===== config.mk =====
export PLATFORM = ihp-sg13g2
export DESIGN_NAME = wf_write_arbiter
export DESIGN_NICKNAME = d
export VERILOG_FILES = /design/src/rtl/wf_write_arbiter_pkg.sv /design/src/rtl/wf_write_arbiter_rr_arbiter.sv /design/src/rtl/wf_write_arbiter.sv
export SDC_FILE = /design/constraint.sdc
export NUM_CORES = 1
export LEC_CHECK = 0
export BUFFER_PORTS_ARGS = -buffer_cell sg13g2_buf_1
export CELL_PAD_IN_SITES_DETAIL_PLACEMENT = 1
export CELL_PAD_IN_SITES_GLOBAL_PLACEMENT = 1
export CORE_MARGIN = 30
export CORE_UTILIZATION = 43
export DETAILED_ROUTE_END_ITERATION = 16
export PLACE_DENSITY_LB_ADDON = 0.15
export SLEW_MARGIN = 15
export SYNTH_ARGS = -nofsm -noshare
export SYNTH_HDL_FRONTEND = slang
export SYNTH_SLANG_ARGS = --single-unit

===== constraint.sdc =====
create_clock -name clk -period 1.6 [get_ports clk]
set_input_delay 0.16 -clock clk [delete_from_list [all_inputs] [get_ports clk]]
set_output_delay 0.16 -clock clk [all_outputs]
set_load 0.005 [all_outputs]

===== src/rtl/wf_write_arbiter_pkg.sv =====
// Shared types and defaults for the wireframe frame-buffer write arbiter.
package wf_write_arbiter_pkg;

  localparam int WIREFRAME_ADDR_SIZE = 10;
  localparam int WIREFRAME_DEPTH     = 768;

  typedef enum logic {
    ARB   = 1'b0,
    CLEAR = 1'b1
  } wf_arb_state_t;

  // Plot counter sticks at all-ones instead of wrapping.
  function automatic logic [15:0] sat_inc16(input logic [15:0] v);
    return (v == 16'hFFFF) ? v : v + 16'd1;
  endfunction

endpackage


===== src/rtl/wf_write_arbiter_rr_arbiter.sv =====
// Combinational round-robin arbiter: rotate requests by rr_ptr, pick the lowest, rotate back.
module rr_arbiter #(
  parameter  int NUM_REQ = 2,
  localparam int PTR_W   = (NUM_REQ > 1) ? $clog2(NUM_REQ) : 1
) (
  input  logic [NUM_REQ-1:0] req,
  input  logic [PTR_W-1:0]   rr_ptr,
  output logic [NUM_REQ-1:0] grant,
  output logic [PTR_W-1:0]   grant_idx,
  output logic               any
);

  logic [2*NUM_REQ-1:0] dbl;
  logic [NUM_REQ-1:0]   rot;
  logic [PTR_W-1:0]     off;
  logic [PTR_W:0]       sum;

  assign any = |req;

  always_comb begin
    dbl = {req, req} >> rr_ptr;
    rot = dbl[NUM_REQ-1:0];
    off = '0;
    for (int i = NUM_REQ - 1; i >= 0; i--) begin
      if (rot[i]) off = i[PTR_W-1:0];
    end
    sum = {1'b0, rr_ptr} + {1'b0, off};
    if (sum >= (PTR_W+1)'(NUM_REQ)) sum = sum - (PTR_W+1)'(NUM_REQ);
    grant_idx = sum[PTR_W-1:0];
    grant     = any ? (NUM_REQ'(1) << grant_idx) : '0;
  end

endmodule


===== src/rtl/wf_write_arbiter.sv =====
// Shares the wireframe frame-buffer write port between plot requesters and a clear sweep.
module wf_write_arbiter
  import wf_write_arbiter_pkg::*;
#(
  parameter int NUM_REQ  = 2,
  parameter int ADDR_W   = WIREFRAME_ADDR_SIZE,
  parameter int WF_DEPTH = WIREFRAME_DEPTH
) (
  input  logic                      clk,
  input  logic                      rst,
  input  logic [NUM_REQ-1:0]        req_valid,
  input  logic [NUM_REQ*ADDR_W-1:0] req_addr,
  input  logic [NUM_REQ-1:0]        req_data,
  output logic [NUM_REQ-1:0]        req_ready,
  input  logic                      clear_start,
  output logic                      clear_busy,
  output logic                      clear_done,
  output logic                      write_en,
  output logic                      wf_data,
  output logic [ADDR_W-1:0]         addr,
  output logic [15:0]               plot_count
);

  localparam int          PTR_W    = (NUM_REQ > 1) ? $clog2(NUM_REQ) : 1;
  localparam logic [ADDR_W-1:0] CLR_LAST = ADDR_W'(WF_DEPTH - 1);

  wf_arb_state_t      state, state_nxt;
  logic [PTR_W-1:0]   rr_ptr;
  logic [ADDR_W-1:0]  clr_cnt;
  logic [NUM_REQ-1:0] grant;
  logic [PTR_W-1:0]   grant_idx;
  logic               any_req;

  rr_arbiter #(.NUM_REQ(NUM_REQ)) u_rr (
    .req       (req_valid),
    .rr_ptr    (rr_ptr),
    .grant     (grant),
    .grant_idx (grant_idx),
    .any       (any_req)
  );

  // Clear wins over plots in the same cycle; no grants while reset is held.
  always_comb begin
    state_nxt = state;
    req_ready = '0;
    case (state)
      ARB: begin
        if (clear_start) state_nxt = CLEAR;
        else if (!rst)   req_ready = grant;
      end
      CLEAR: begin
        if (clr_cnt == CLR_LAST) state_nxt = ARB;
      end
      default: state_nxt = ARB;
    endcase
  end

  always_ff @(posedge clk) begin
    if (rst) begin
      state      <= ARB;
      rr_ptr     <= '0;
      clr_cnt    <= '0;
      write_en   <= 1'b0;
      wf_data    <= 1'b0;
      addr       <= '0;
      clear_busy <= 1'b0;
      clear_done <= 1'b0;
      plot_count <= '0;
    end else begin
      state      <= state_nxt;
      write_en   <= 1'b0;
      clear_busy <= 1'b0;
      clear_done <= 1'b0;
      case (state)
        ARB: begin
          if (clear_start) begin
            clr_cnt    <= '0;
            plot_count <= '0;
          end else if (any_req) begin
            write_en   <= 1'b1;
            addr       <= req_addr[grant_idx*ADDR_W +: ADDR_W];
            wf_data    <= req_data[grant_idx];
            rr_ptr     <= (grant_idx == PTR_W'(NUM_REQ - 1)) ? '0 : grant_idx + 1'b1;
            plot_count <= sat_inc16(plot_count);
          end
        end
        CLEAR: begin
          write_en   <= 1'b1;
          addr       <= clr_cnt;
          wf_data    <= 1'b0;
          clear_busy <= 1'b1;
          // The sweep stops at the last word, so the counter never wraps.
          if (clr_cnt == CLR_LAST) begin
            clear_done <= 1'b1;
            clr_cnt    <= '0;
          end else begin
            clr_cnt <= clr_cnt + 1'b1;
          end
        end
        default: ;
      endcase
    end
  end

endmodule


==> implementation parameters, run 1 <==
Parameter                              Value

Run status
  Result of the run ... completed

STA
  Number of max-slew violations in the final report ... 0
  Final cycle utilization of the critical path ... 82.7%
  Clock Skew ... 0.00446 ns
  Worst Tran Pin Value ... 0.395 ns
  Peak Freq ... 755 MHz
  Endpoints failing hold ... 0
  Headroom to the max-slew limit ... 84.2%
  Final setup violation count ... 0
  Fin Setup TNS ... 0 ns
  Worst-case setup margin in the final layout ... roughly 0.28 ns
  Pins over their fanout limit ... 0
  Fin crit period ... around 1.3 ns
  Setup repair after global routing missed its margin ... false

Critical path
  CP max stage delay ... 0.31 ns
  End of the worst register-to-register path ... plot_count[11]$_SDFFE_PP0P_
  Slack of the worst reg-to-reg path ... 0.28 ns
  Classification of the worst setup path ... flip-flop to flip-flop
  Critical-path top delay cell ... sg13g2_nor4_1
  Sum of buffers and inverters on the critical path ... 0
  Largest delay contributor family on the critical path ... simple AND/OR/NAND/NOR gates
  Startpoint type of the worst setup path ... flip-flop
  Critical path endpoint category ... flip-flop
  Critical Path End ... plot_count[11]$_SDFFE_PP0P_
  Signal arrival time at the worst endpoint ... 1.42 ns
  Highest net fanout along the worst path ... 7
  Logic depth of the worst setup path including buffers ... 5
  Required time at the endpoint of the critical path ... between 1.5 and 2 ns
  R2r startpoint ... plot_count[1]$_SDFFE_PP0P_
  FF-to-FF path depth ... 5
  Critical path launch point ... plot_count[1]$_SDFFE_PP0P_
  Crit-path cells ... and3_1, nand3_1, nor4_1, nand4_1, o21ai_1

CTS
  Clock sink count ... 42
  Root Driver ... sg13g2_buf_4
  Total clock buffers created by CTS ... 9
  Gates resized, CTS repair ... 0
  CTS clock-pin slew for the worst setup and hold paths ... 0.05 ns
  Cts-stage hold buffer count ... 0
  Post-CTS setup buffers ... 0
  Level count of the clock H-tree ... 3
  Number of buffers on the longest clock path ... 2
  CTS tree ... built
  Worst-Skew Late Latency ... approximately 0.23 ns

Placement
  Worst setup slack before clock tree synthesis ... between 0.3 and 0.4 ns
  Port Buffers ... 58
  Area of placed instances ... around 4900 sq um
  GPL Wtd Cong ... ~0.51
  HPWL Detailed ... 8160 um

Global routing
  Via count of the first global-routing pass ... 2270
  Number of antenna violations at the first check in global routing ... 0
  Largest net degree at the start of global routing ... 9
  Global-route wire length before repair ... 15200 um
  Total Routing Usage GR ... between 5 and 6%
  Global-route congestion overflow total ... 0

Synth
  Sequential area share after synthesis ... 49.9%
  Post-Synthesis Mean Instance Area ... 16.4 sq um
  Post-synth cell types ... 31
  Cell with the most instances after synthesis ... sg13g2_dfrbpq_1
  Largest area contributor in the netlist ... sg13g2_dfrbpq_1
  Portion of synthesized cell area occupied by the leading cell type ... 49.9%
  Synthesized flop and latch total ... 42
  List of most frequent post-synthesis cells ... sg13g2_dfrbpq_1, sg13g2_a21oi_1, sg13g2_nand2_1
  Top flip-flop cell by instance count after synthesis ... sg13g2_dfrbpq_1
  Area share of and/or/nand/nor cells after synthesis ... 25.1%
  Mux contribution to synthesized area ... 7.04%
  Yosys warns ... 1
  Cell Area, Synth ... 4120 sq um
  Largest family of logic cells by synthesized area ... simple AND/OR/NAND/NOR gates
  Area fraction in compound gates after synthesis ... 13.8%
  Area contributors post-synth ... sg13g2_dfrbpq_1, sg13g2_mux2_1, sg13g2_a21oi_1
  Parity-gate share of the synthesized area counting xor and xnor cells ... 0.352%
  Synthesized instance count ... 252

Pwr
  Switching power of the nets ... ~0.00036 W
  Relative contribution of sequential cells to total power ... roughly 70%
  Leakage component of the power ... 237 nW
  Max rail drop VDD ... roughly 0.004 V
  Portion of total power attributed to combinational logic ... 7.8%
  Power after layout ... around 0.0021 W
  Internal power summed over all cells ... roughly 0.0017 W
  Power density normalized to cell area ... around 410 nW/um^2
  Switching share of power ... 17.3%
  Proportion of power drawn by the clock network ... 22.4%

Finish
  Finished Cell Area ... 5050 sq um
  Number of diodes added for antenna fixing ... 0
  Number of fill cells ... 659
  Share of layout cells above drive strength 1 ... under 10%
  Layout net count ... 396
  Synthesis-to-finish area growth ... 22.4%

Die
  Standard-cell row count ... 25
  Number of placed I/O pins ... 59
  Die Outline Area ... 24900 sq um
  Total core area ... 9210 sq um
  Die Ht ... 158 um
  Tap Count ... 0
  Die Wd ... between 150 and 200 um
  Starting utilization of the core area ... 44.8%

Routing
  Final wirelength ... 9960 um
  Count of nets left with antenna violations after detail routing ... 0
  Metal2 WL ... ~5300 um
  Number of remaining DRC errors ... 0
  Metal4 Routed Length ... between 150 and 200 um
  Wire length on Metal3 ... 4450 um
  Via count normalized by instance count ... 5.69
  WL per Instance ... 26.7 um
  Iter 0 DRT Violations ... 87
  Detailed-router iteration count before antenna repair ... 4
  Total via count in the routed design ... between 2k and 2.5k

Run
  Max Cap Violations ... 0

Worst hold path
  Hold_sp ... rst
  Type of the worst min-delay path ... input port to flip-flop
[kinds of logic after synthesis]
kind of cell / after synthesis
AOI/OAI and AO/OA: 57
xor gates and xnor gates: 1
buffers and inverters: 22
DFF: 42
muxes: 16
other: 1
and+or+nand+nor: 113
[power groups by stage]
stage	clock network, W	logic, W	registers [W]
global route	0.000521	0.000186	0.00146
detailed placement	0	0.000165	0.00148
floorplan	0	0.0000992	0.00148
finish	0.000467	0.000164	0.00146
CTS	0.000486	0.000166	0.00146
global placement	0	0.000163	0.00148
[through the flow]
step / cells / hold WS [ns] / utilization (%)
after floorplan: 293 / 0.222 / -
after global placement: 358 / 0.284 / 53.1
after detailed placement: 358 / 0.289 / 53.1
after CTS: 373 / 0.108 / 54.8
after global routing: 373 / 0.113 / 54.8
final: 373 / 0.113 / 54.8
[layer usage]
layer / up-vias / global-route usage (%) / share of wire (%)
Metal1: 1137 / - / -
Metal2: 956 / 13.7 / 54
Metal3: 29 / 8.94 / 45
Metal4: 2 / 0 / 1.5
Metal5: - / 0 / 0.12
[sequential cells by signal (all words and copies together) (netlist names)]
signal / flops
write_en: 1
clr_cnt: 10
rr_ptr: 1
wf_data: 1
plot_count: 16
clear_done: 1
clear_busy: 1
addr: 10
state: 1
[layout by cell type (no fill, tap or decap), types with 4 or more instances in the layout]
cell             count
sg13g2_a21o_1        5
sg13g2_inv_1        17
sg13g2_dfrbpq_1     42
sg13g2_mux2_1       16
sg13g2_nor2_1       21
sg13g2_buf_4         9
sg13g2_a21oi_1      27
sg13g2_nand4_1       9
sg13g2_tiehi        42
sg13g2_o21ai_1      12
sg13g2_nor4_1        7
sg13g2_and2_1        6
sg13g2_nand3_1      15
sg13g2_buf_1        75
sg13g2_and3_1        4
sg13g2_a22oi_1      10
sg13g2_nand2b_1      7
sg13g2_nand2_1      23
sg13g2_nor3_1        7
[final cells by class]
cell class	count	area (sq um)	share of cell area [%]
clock inverter	6	32.7	0.647
multi-input combinational	187	1910	37.8
sequential	42	2060	40.7
inverter	11	59.9	1.19
tie	42	305	6.04
clock buffer	9	131	2.59
timing repair buffer	76	553	11.0
[how the worst min path moves through the flow]
| stage | endpoint | depth (start not counted) |
|---|---|---|
| 2_1_floorplan | clear_busy$_SDFF_PP0_ | 1 |
| 4_1_cts | clear_busy$_SDFF_PP0_ | 2 |
| 3_3_place_gp | addr[0]$_SDFFE_PP0P_ | 2 |
| 5_1_grt | clear_busy$_SDFF_PP0_ | 2 |
| 6_report | clear_busy$_SDFF_PP0_ | 2 |
| 3_5_place_dp | addr[0]$_SDFFE_PP0P_ | 2 |
(Power assumes the default switching activity.)
==> inputs of run 2 (changes only) <==
Settings changed: CORE_UTILIZATION 43 to 38.
Clock period 1.6 ns to 1.2 ns, I/O delays scaled along.
==> run 2 against run 1 <==
  * Worst hold slack got worse by 0.058 ns
  * Clock skew increased by 0.0043 ns
  * Routed wire length is 9.1% higher
  * Clock power is 37% higher
  * Count of clock-buffer cells in the layout did not move
  * Combinational power grew 46%
  * Register-to-register slack lost 0.23 ns
  * Die area rose by 8.1%
  * Core utilization shrank 4.4 points
  * Sequential power up 33%
  * Flip-flop and latch count unchanged
  * Critical path type unchanged
  * Largest cell class unchanged
==> implementation parameters, run 2 (synthesized netlist as in run 1, its figures left out) <==
Parameter                              Value

CTS
  Root Driver ... sg13g2_buf_4
  Worst-Skew Late Latency ... 0.24 ns (about the same)
  Clock sink count ... 42 (unchanged)
  CTS tree ... built
  Cts-stage hold buffer count ... 0 (unchanged)
  Total clock buffers created by CTS ... 9 (unchanged)
  CTS clock-pin slew for the worst setup and hold paths ... 0.05 ns (about the same)
  Number of buffers on the longest clock path ... 2 (unchanged)
  Level count of the clock H-tree ... 3 (unchanged)

Global routing
  Number of antenna violations at the first check in global routing ... 0 (unchanged)
  Global-route wire length before repair ... 16200 um (+6.2%)
  Global-route congestion overflow total ... 0 (unchanged)
  Total Routing Usage GR ... 5.43% (-0.10 points)
  Via count of the first global-routing pass ... 2386 (+5.1%)
  Largest net degree at the start of global routing ... 9 (unchanged)

Finish
  Core Util, Final ... 50.5% (-4.4 points)
  Most frequent cells in the layout ... sg13g2_buf_1, sg13g2_tiehi, sg13g2_dfrbpq_1, sg13g2_a21oi_1, sg13g2_nand2_1
  Largest registers ... plot_count: 16 flops, addr: 10 flops, clr_cnt: 10 flops
  Flip-flop count of the largest register, all copies and words added ... 16 (unchanged)
  Final cell count without fillers ... 401 (+7.5%)
  Number of diodes added for antenna fixing ... 0 (unchanged)
  Register with the most flip-flops ... plot_count
  Most common cell after layout, fill and taps aside ... sg13g2_buf_1
  Finished Cell Area ... 5340 sq um (+5.8%)
  Share of layout cells above drive strength 1 ... 7.48% (+3.7 points)
  Area taken by flip-flops and latches ... 2060 sq um (+0.18%)
  Synthesis-to-finish area growth ... 29.5%
  Layout net count ... 424 (+7.1%)
  Total area of multi-input combinational cells ... 1950 sq um (+1.9%)
  Number of fill cells ... 774 (+17%)

Routing
  Count of nets left with antenna violations after detail routing ... 0 (unchanged)
  Iter 0 DRT Violations ... 112 (+29%)
  WL per Instance ... 27.1 um (+1.4%)
  Detailed-router iteration count before antenna repair ... 4 (unchanged)
  Final wirelength ... 10900 um (+9.1%)
  Via count normalized by instance count ... 5.71 (+0.29%)
  Total via count in the routed design ... 2290 (+7.8%)
  Number of remaining DRC errors ... 0 (unchanged)

Critical path
  R2r startpoint ... plot_count[11]$_SDFFE_PP0P_
  Slack of the worst reg-to-reg path ... 0.05 ns (-0.23 ns)
  FF-to-FF path depth ... 6 (+1)
  Signal arrival time at the worst endpoint ... 1.27 ns (-0.15 ns)
  End of the worst register-to-register path ... plot_count[3]$_SDFFE_PP0P_
  Classification of the worst setup path ... flip-flop to flip-flop
  Highest net fanout along the worst path ... 6 (-1)
  Startpoint type of the worst setup path ... flip-flop
  Critical path endpoint category ... flip-flop
  Required time at the endpoint of the critical path ... 1.32 ns (-0.38 ns)

STA
  Worst-case setup margin in the final layout ... 0.0501 ns (-0.226 ns)
  Headroom to the max-slew limit ... 90.0% (+5.7 points)
  Pins over their fanout limit ... 0 (unchanged)
  Setup repair after global routing missed its margin ... true
  Clock Skew ... 0.00877 ns (+0.00432 ns)
  Peak Freq ... 870 MHz (+15%)
  Fin crit period ... 1.15 ns (-0.174 ns)
  Final setup violation count ... 0 (unchanged)
  Endpoints failing hold ... 0 (unchanged)
  Worst Tran Pin Value ... 0.251 ns (-0.144 ns)
  Number of max-slew violations in the final report ... 0 (unchanged)
  Final cycle utilization of the critical path ... 95.8% (+13 points)

Die
  Starting utilization of the core area ... 39.0% (-5.8 points)
  Number of placed I/O pins ... 59 (unchanged)
  Tap Count ... 0 (unchanged)
  Die Ht ... 164 um (+4.0%)
  Total core area ... 10600 sq um (+15%)
  Die Wd ... 164 um (+4.0%)
  Standard-cell row count ... 27 (+8.0%)
  Die Outline Area ... 27000 sq um (+8.1%)

Pwr
  Leakage component of the power ... 308 nW (+30%)
  Power density normalized to cell area ... 528 nW/um^2 (+28%)
  Max rail drop VDD ... 0.00592 V (+51%)

Worst hold path
  Hold_sp ... rst
  Hold Path Sink ... rr_ptr$_SDFFE_PP0P_
  Cells on Worst Hold Path ... 2 (unchanged)
  Type of the worst min-delay path ... input port to flip-flop

Placement
  Worst setup slack before clock tree synthesis ... -0.00837 ns (-0.310 ns)
  Total placed cells including tap cells ... 372 (+3.9%)
  HPWL Detailed ... 8470 um (+3.8%)
  Area of placed instances ... 5010 sq um (+2.5%)
  Port Buffers ... 58 (unchanged)
  GPL Wtd Cong ... 0.537 (+4.8%)

Run status
  Result of the run ... completed

Run
  Max Cap Violations ... 0 (unchanged)
==> run 2: cell count changes in the layout (fill, tap and decap cells not counted) <==
cell,before,now
sg13g2_buf_2,1,7
sg13g2_dfrbpq_2,0,2
sg13g2_nor4_2,1,4
sg13g2_buf_4,9,12
sg13g2_dfrbpq_1,42,40
sg13g2_nor2_2,1,2
sg13g2_nor2_1,21,20
sg13g2_buf_8,0,1
sg13g2_buf_1,75,93
sg13g2_nor4_1,7,4
==> run 2: worst max-delay path by stage <==
| stage | cells after the start | to | from |
|---|---|---|---|
| after floorplan | 5 | plot_count[11]$_SDFFE_PP0P_ | plot_count[0]$_SDFFE_PP0P_ |
| after global placement | 6 | plot_count[11]$_SDFFE_PP0P_ | req_valid[0] |
| after detailed placement | 6 | plot_count[11]$_SDFFE_PP0P_ | req_valid[0] |
| after CTS | 5 | plot_count[3]$_SDFFE_PP0P_ | plot_count[11]$_SDFFE_PP0P_ |
| after global routing | 6 | plot_count[12]$_SDFFE_PP0P_ | plot_count[1]$_SDFFE_PP0P_ |
| final | 6 | plot_count[3]$_SDFFE_PP0P_ | plot_count[11]$_SDFFE_PP0P_ |
==> run 2: through the flow <==
| stage | hold slack, ns | TNS, ns | total power, W |
|---|---|---|---|
| after floorplan | 0.182 | 0 | 0.00210 |
| after global placement | 0.290 | 0 | 0.00220 |
| after detailed placement | 0.294 | -0.00837 | 0.00220 |
| after CTS | 0.0460 | 0 | 0.00284 |
| after global routing | 0.0317 | -0.142 | 0.00293 |
| final | 0.0547 | 0 | 0.00282 |
==> run 2: power breakdown <==
part	internal (W)	switching (W)
Sequential	0.00193	0.0000144
Clock	0.000291	0.000347
Combinational	0.0000977	0.000141
Total	0.00232	0.000502
==> run 2: area by class of cell <==
cell class	instances	share of cell area [%]
Sequential cell	42	38.6
Inverter	11	1.12
Tie cell	42	5.71
Clock inverter	6	0.611
Timing Repair Buffer	104	15.1
Multi-Input combinational cell	187	36.4
Clock buffer	9	2.45
==> run 2: critical path, stage by stage, from the launching register on <==
cell and delay, ns:
sg13g2_dfrbpq_1 0.22, sg13g2_nand3_1 0.11, sg13g2_buf_4 0.11, sg13g2_nor3_2 0.17
sg13g2_a21oi_2 0.20, sg13g2_a21oi_1 0.12, sg13g2_a21o_1 0.12
==> run 2: per-layer routing <==
layer	share of wire [%]	vias up	GRT usage, %	routed length, um
Metal1	-	1190	-	-
Metal4	2.6	0	0	287
Metal5	0	-	0	0
Metal3	42	53	8.32	4580
Metal2	55	1047	14.0	6000
==> run 2: repair_timing <==
| item | 4_1_cts | 5_1_grt |
|---|---|---|
| setup buffers | 0 | 14 |
| gates resized for setup | 1 | 8 |
| pin swaps | 1 | 9 |
| setup endpoints to repair | 4 | 15 |
==> inputs of run 3 (changes only) <==
Settings changed: CORE_UTILIZATION 38 to 28.
==> run 3 against run 2 <==
  * Clock power rose by 3.9%
  * Combinational power about the same
  * Critical path type unchanged
  * Flip-flop and latch count is the same
  * First-iteration DRC count shrank 27%
  * Core utilization is 13 points lower
  * Critical endpoint is now plot_count[13]$_SDFFE_PP0P_
  * Routed wire length is 1.1% higher
  * Global-route usage fell by 0.91 points
  * Register-to-register slack about the same
  * Die area increased by 22%
==> implementation parameters, run 3 (synthesized netlist as in run 1, its figures left out) <==
Parameter                              Value

Run status
  Result of the run ... completed

Die
  Die Ht ... 181 um (+10%)
  Starting utilization of the core area ... 28.2% (-11 points)
  Die Wd ... 181 um (+10%)
  Standard-cell row count ... 32 (+19%)
  Total core area ... 14600 sq um (+38%)
  Die Outline Area ... 32900 sq um (+22%)
  Number of placed I/O pins ... 59 (unchanged)
  Tap Count ... 0 (unchanged)

Pwr
  Switching power of the nets ... 0.000524 W (+4.4%)
  Switching share of power ... 18.4% (+0.61 points)
  Power density normalized to cell area ... 525 nW/um^2 (-0.60%)
  Proportion of power drawn by the clock network ... 23.3% (+0.7 points)
  Relative contribution of sequential cells to total power ... 68.3% (-0.6 points)
  Leakage component of the power ... 553 nW (+80%)
  Internal power summed over all cells ... 0.00232 W (+0.17%)
  Max rail drop VDD ... 0.00704 V (+19%)
  Portion of total power attributed to combinational logic ... 8.4% (about the same)

Critical path
  Critical path endpoint category ... flip-flop
  Startpoint type of the worst setup path ... flip-flop
  R2r startpoint ... plot_count[14]$_SDFFE_PP0P_
  FF-to-FF path depth ... 5 (-1)
  Critical Path End ... plot_count[13]$_SDFFE_PP0P_
  Highest net fanout along the worst path ... 6 (unchanged)
  End of the worst register-to-register path ... plot_count[13]$_SDFFE_PP0P_
  Slack of the worst reg-to-reg path ... 0.05 ns (about the same)
  Classification of the worst setup path ... flip-flop to flip-flop
  Required time at the endpoint of the critical path ... 1.33 ns (about the same)
  Critical path launch point ... plot_count[14]$_SDFFE_PP0P_
  Signal arrival time at the worst endpoint ... 1.28 ns (about the same)

Finish
  Number of diodes added for antenna fixing ... 0 (unchanged)
  Most frequent cells in the layout ... sg13g2_buf_1, sg13g2_tiehi, sg13g2_dfrbpq_1, sg13g2_a21oi_1, sg13g2_nand2_1
  Finished Cell Area ... 5420 sq um (+1.5%)
  Share of layout cells above drive strength 1 ... 7.58% (+0.098 points)
  Register with the most flip-flops ... plot_count
  Synthesis-to-finish area growth ... 31.5%
  Layout net count ... 432 (+1.9%)
  Final cell count without fillers ... 409 (+2.0%)
  Flip-flop count of the largest register, all copies and words added ... 16 (unchanged)
  Core Util, Final ... 37.1% (-13 points)
  Most common cell after layout, fill and taps aside ... sg13g2_buf_1
  Largest registers ... plot_count: 16 flops, addr: 10 flops, clr_cnt: 10 flops

Global routing
  Number of antenna violations at the first check in global routing ... 0 (unchanged)
  Global-route congestion overflow total ... 0 (unchanged)
  Total Routing Usage GR ... 4.52% (-0.91 points)
  Global-route wire length before repair ... 16500 um (+2.2%)
  Largest net degree at the start of global routing ... 9 (unchanged)
  Via count of the first global-routing pass ... 2402 (+0.67%)

STA
  Number of max-slew violations in the final report ... 0 (unchanged)
  Setup repair after global routing missed its margin ... true
  Final setup violation count ... 0 (unchanged)
  Final Hold Slack ... 0.168 ns (+0.113 ns)
  Headroom to the max-slew limit ... 87.5% (-2.5 points)
  Pins over their fanout limit ... 0 (unchanged)
  Peak Freq ... 868 MHz (-0.21%)
  Clock Skew ... 0.00482 ns (-0.00395 ns)
  Final cycle utilization of the critical path ... 96.0% (+0.20 points)
  Worst Tran Pin Value ... 0.313 ns (+0.0620 ns)
  Fin crit period ... 1.15 ns (+0.00240 ns)
  Endpoints failing hold ... 0 (unchanged)
  Fin Setup TNS ... 0 ns (unchanged)

CTS
  CTS clock-pin slew for the worst setup and hold paths ... 0.05 ns (about the same)
  Level count of the clock H-tree ... 3 (unchanged)
  Worst-Skew Late Latency ... 0.24 ns (about the same)
  Number of buffers on the longest clock path ... 2 (unchanged)
  Cts-stage hold buffer count ... 0 (unchanged)
  Clock sink count ... 42 (unchanged)
  Total clock buffers created by CTS ... 9 (unchanged)
  CTS tree ... built
  Root Driver ... sg13g2_buf_4

Placement
  Area of placed instances ... 5130 sq um (+2.4%)
  Total placed cells including tap cells ... 386 (+3.8%)
  GPL Wtd Cong ... 0.535 (-0.41%)
  Port Buffers ... 58 (unchanged)
  HPWL Detailed ... 8840 um (+4.5%)

Routing
  Total via count in the routed design ... 2262 (-1.2%)
  Detailed-router iteration count before antenna repair ... 4 (unchanged)
  Count of nets left with antenna violations after detail routing ... 0 (unchanged)
  Wire length on Metal3 ... 4960 um (+8.4%)
  Metal2 WL ... 5860 um (-2.3%)
  Number of remaining DRC errors ... 0 (unchanged)
  Metal4 Routed Length ... 160 um (-44%)
  Final wirelength ... 11000 um (+1.1%)
  WL per Instance ... 26.8 um (-0.91%)
  Iter 0 DRT Violations ... 82 (-27%)
  Via count normalized by instance count ... 5.53 (-3.2%)

Run
  Max Cap Violations ... 0 (unchanged)

Worst hold path
  Hold_sp ... req_addr[0]
  Type of the worst min-delay path ... input port to flip-flop
run 3: power groups by stage:
stage | sequential (W) | combinational [W] | clock (W)
after global placement | 0.00197 | 0.000239 | 0
final | 0.00194 | 0.000239 | 0.000663
after detailed placement | 0.00197 | 0.000241 | 0
after global routing | 0.00194 | 0.000273 | 0.000754
after CTS | 0.00194 | 0.000243 | 0.000696
after floorplan | 0.00197 | 0.000132 | 0
run 3: layout make-up:
cell class,count,area (sq um)
multi-input combinational,187,1950
clock buffer,9,131
sequential,42,2070
tie,42,305
inverter,11,59.9
timing repair buffer,112,880
clock inverter,6,32.7
fill,1099,9210
run 3: worst min path at each step:
| stage | endpoint | cells after the start |
|---|---|---|
| 6_report | addr[0]$_SDFFE_PP0P_ | 4 |
| 5_1_grt | addr[2]$_SDFFE_PP0P_ | 4 |
| 4_1_cts | addr[0]$_SDFFE_PP0P_ | 4 |
| 3_5_place_dp | addr[0]$_SDFFE_PP0P_ | 2 |
| 3_3_place_gp | addr[0]$_SDFFE_PP0P_ | 2 |
| 2_1_floorplan | clear_busy$_SDFF_PP0_ | 1 |
run 3: per-stage QoR:
step	total power [W]	setup WS, ns
2_1_floorplan	0.00210	0.0904
6_report	0.00285	0.0477
3_5_place_dp	0.00221	0.0149
5_1_grt	0.00297	-0.0563
4_1_cts	0.00288	0.00217
3_3_place_gp	0.00221	0.0671
run 3: worst max-delay path, cell delays in order, from the launching register on:
cell	delay [ns]
sg13g2_dfrbpq_1	0.21
sg13g2_nand3_1	0.18
sg13g2_nor3_2	0.22
sg13g2_a21oi_2	0.19
sg13g2_a21oi_1	0.12
sg13g2_mux2_1	0.11
run 3: metal layers:
metal | GRT usage (%) | vias to the layer above | part of all wire, %
Metal5 | 0 | - | 0
Metal4 | 0.0933 | 0 | 1.5
Metal3 | 7.21 | 28 | 45
Metal2 | 11.2 | 1025 | 53
Metal1 | - | 1209 | -
run 3: timing repair:
item / CTS / global route
pin swaps: 1 / 8
setup buffers: 1 / 7
setup endpoints to repair: 1 / 22
resized for setup: 1 / 11
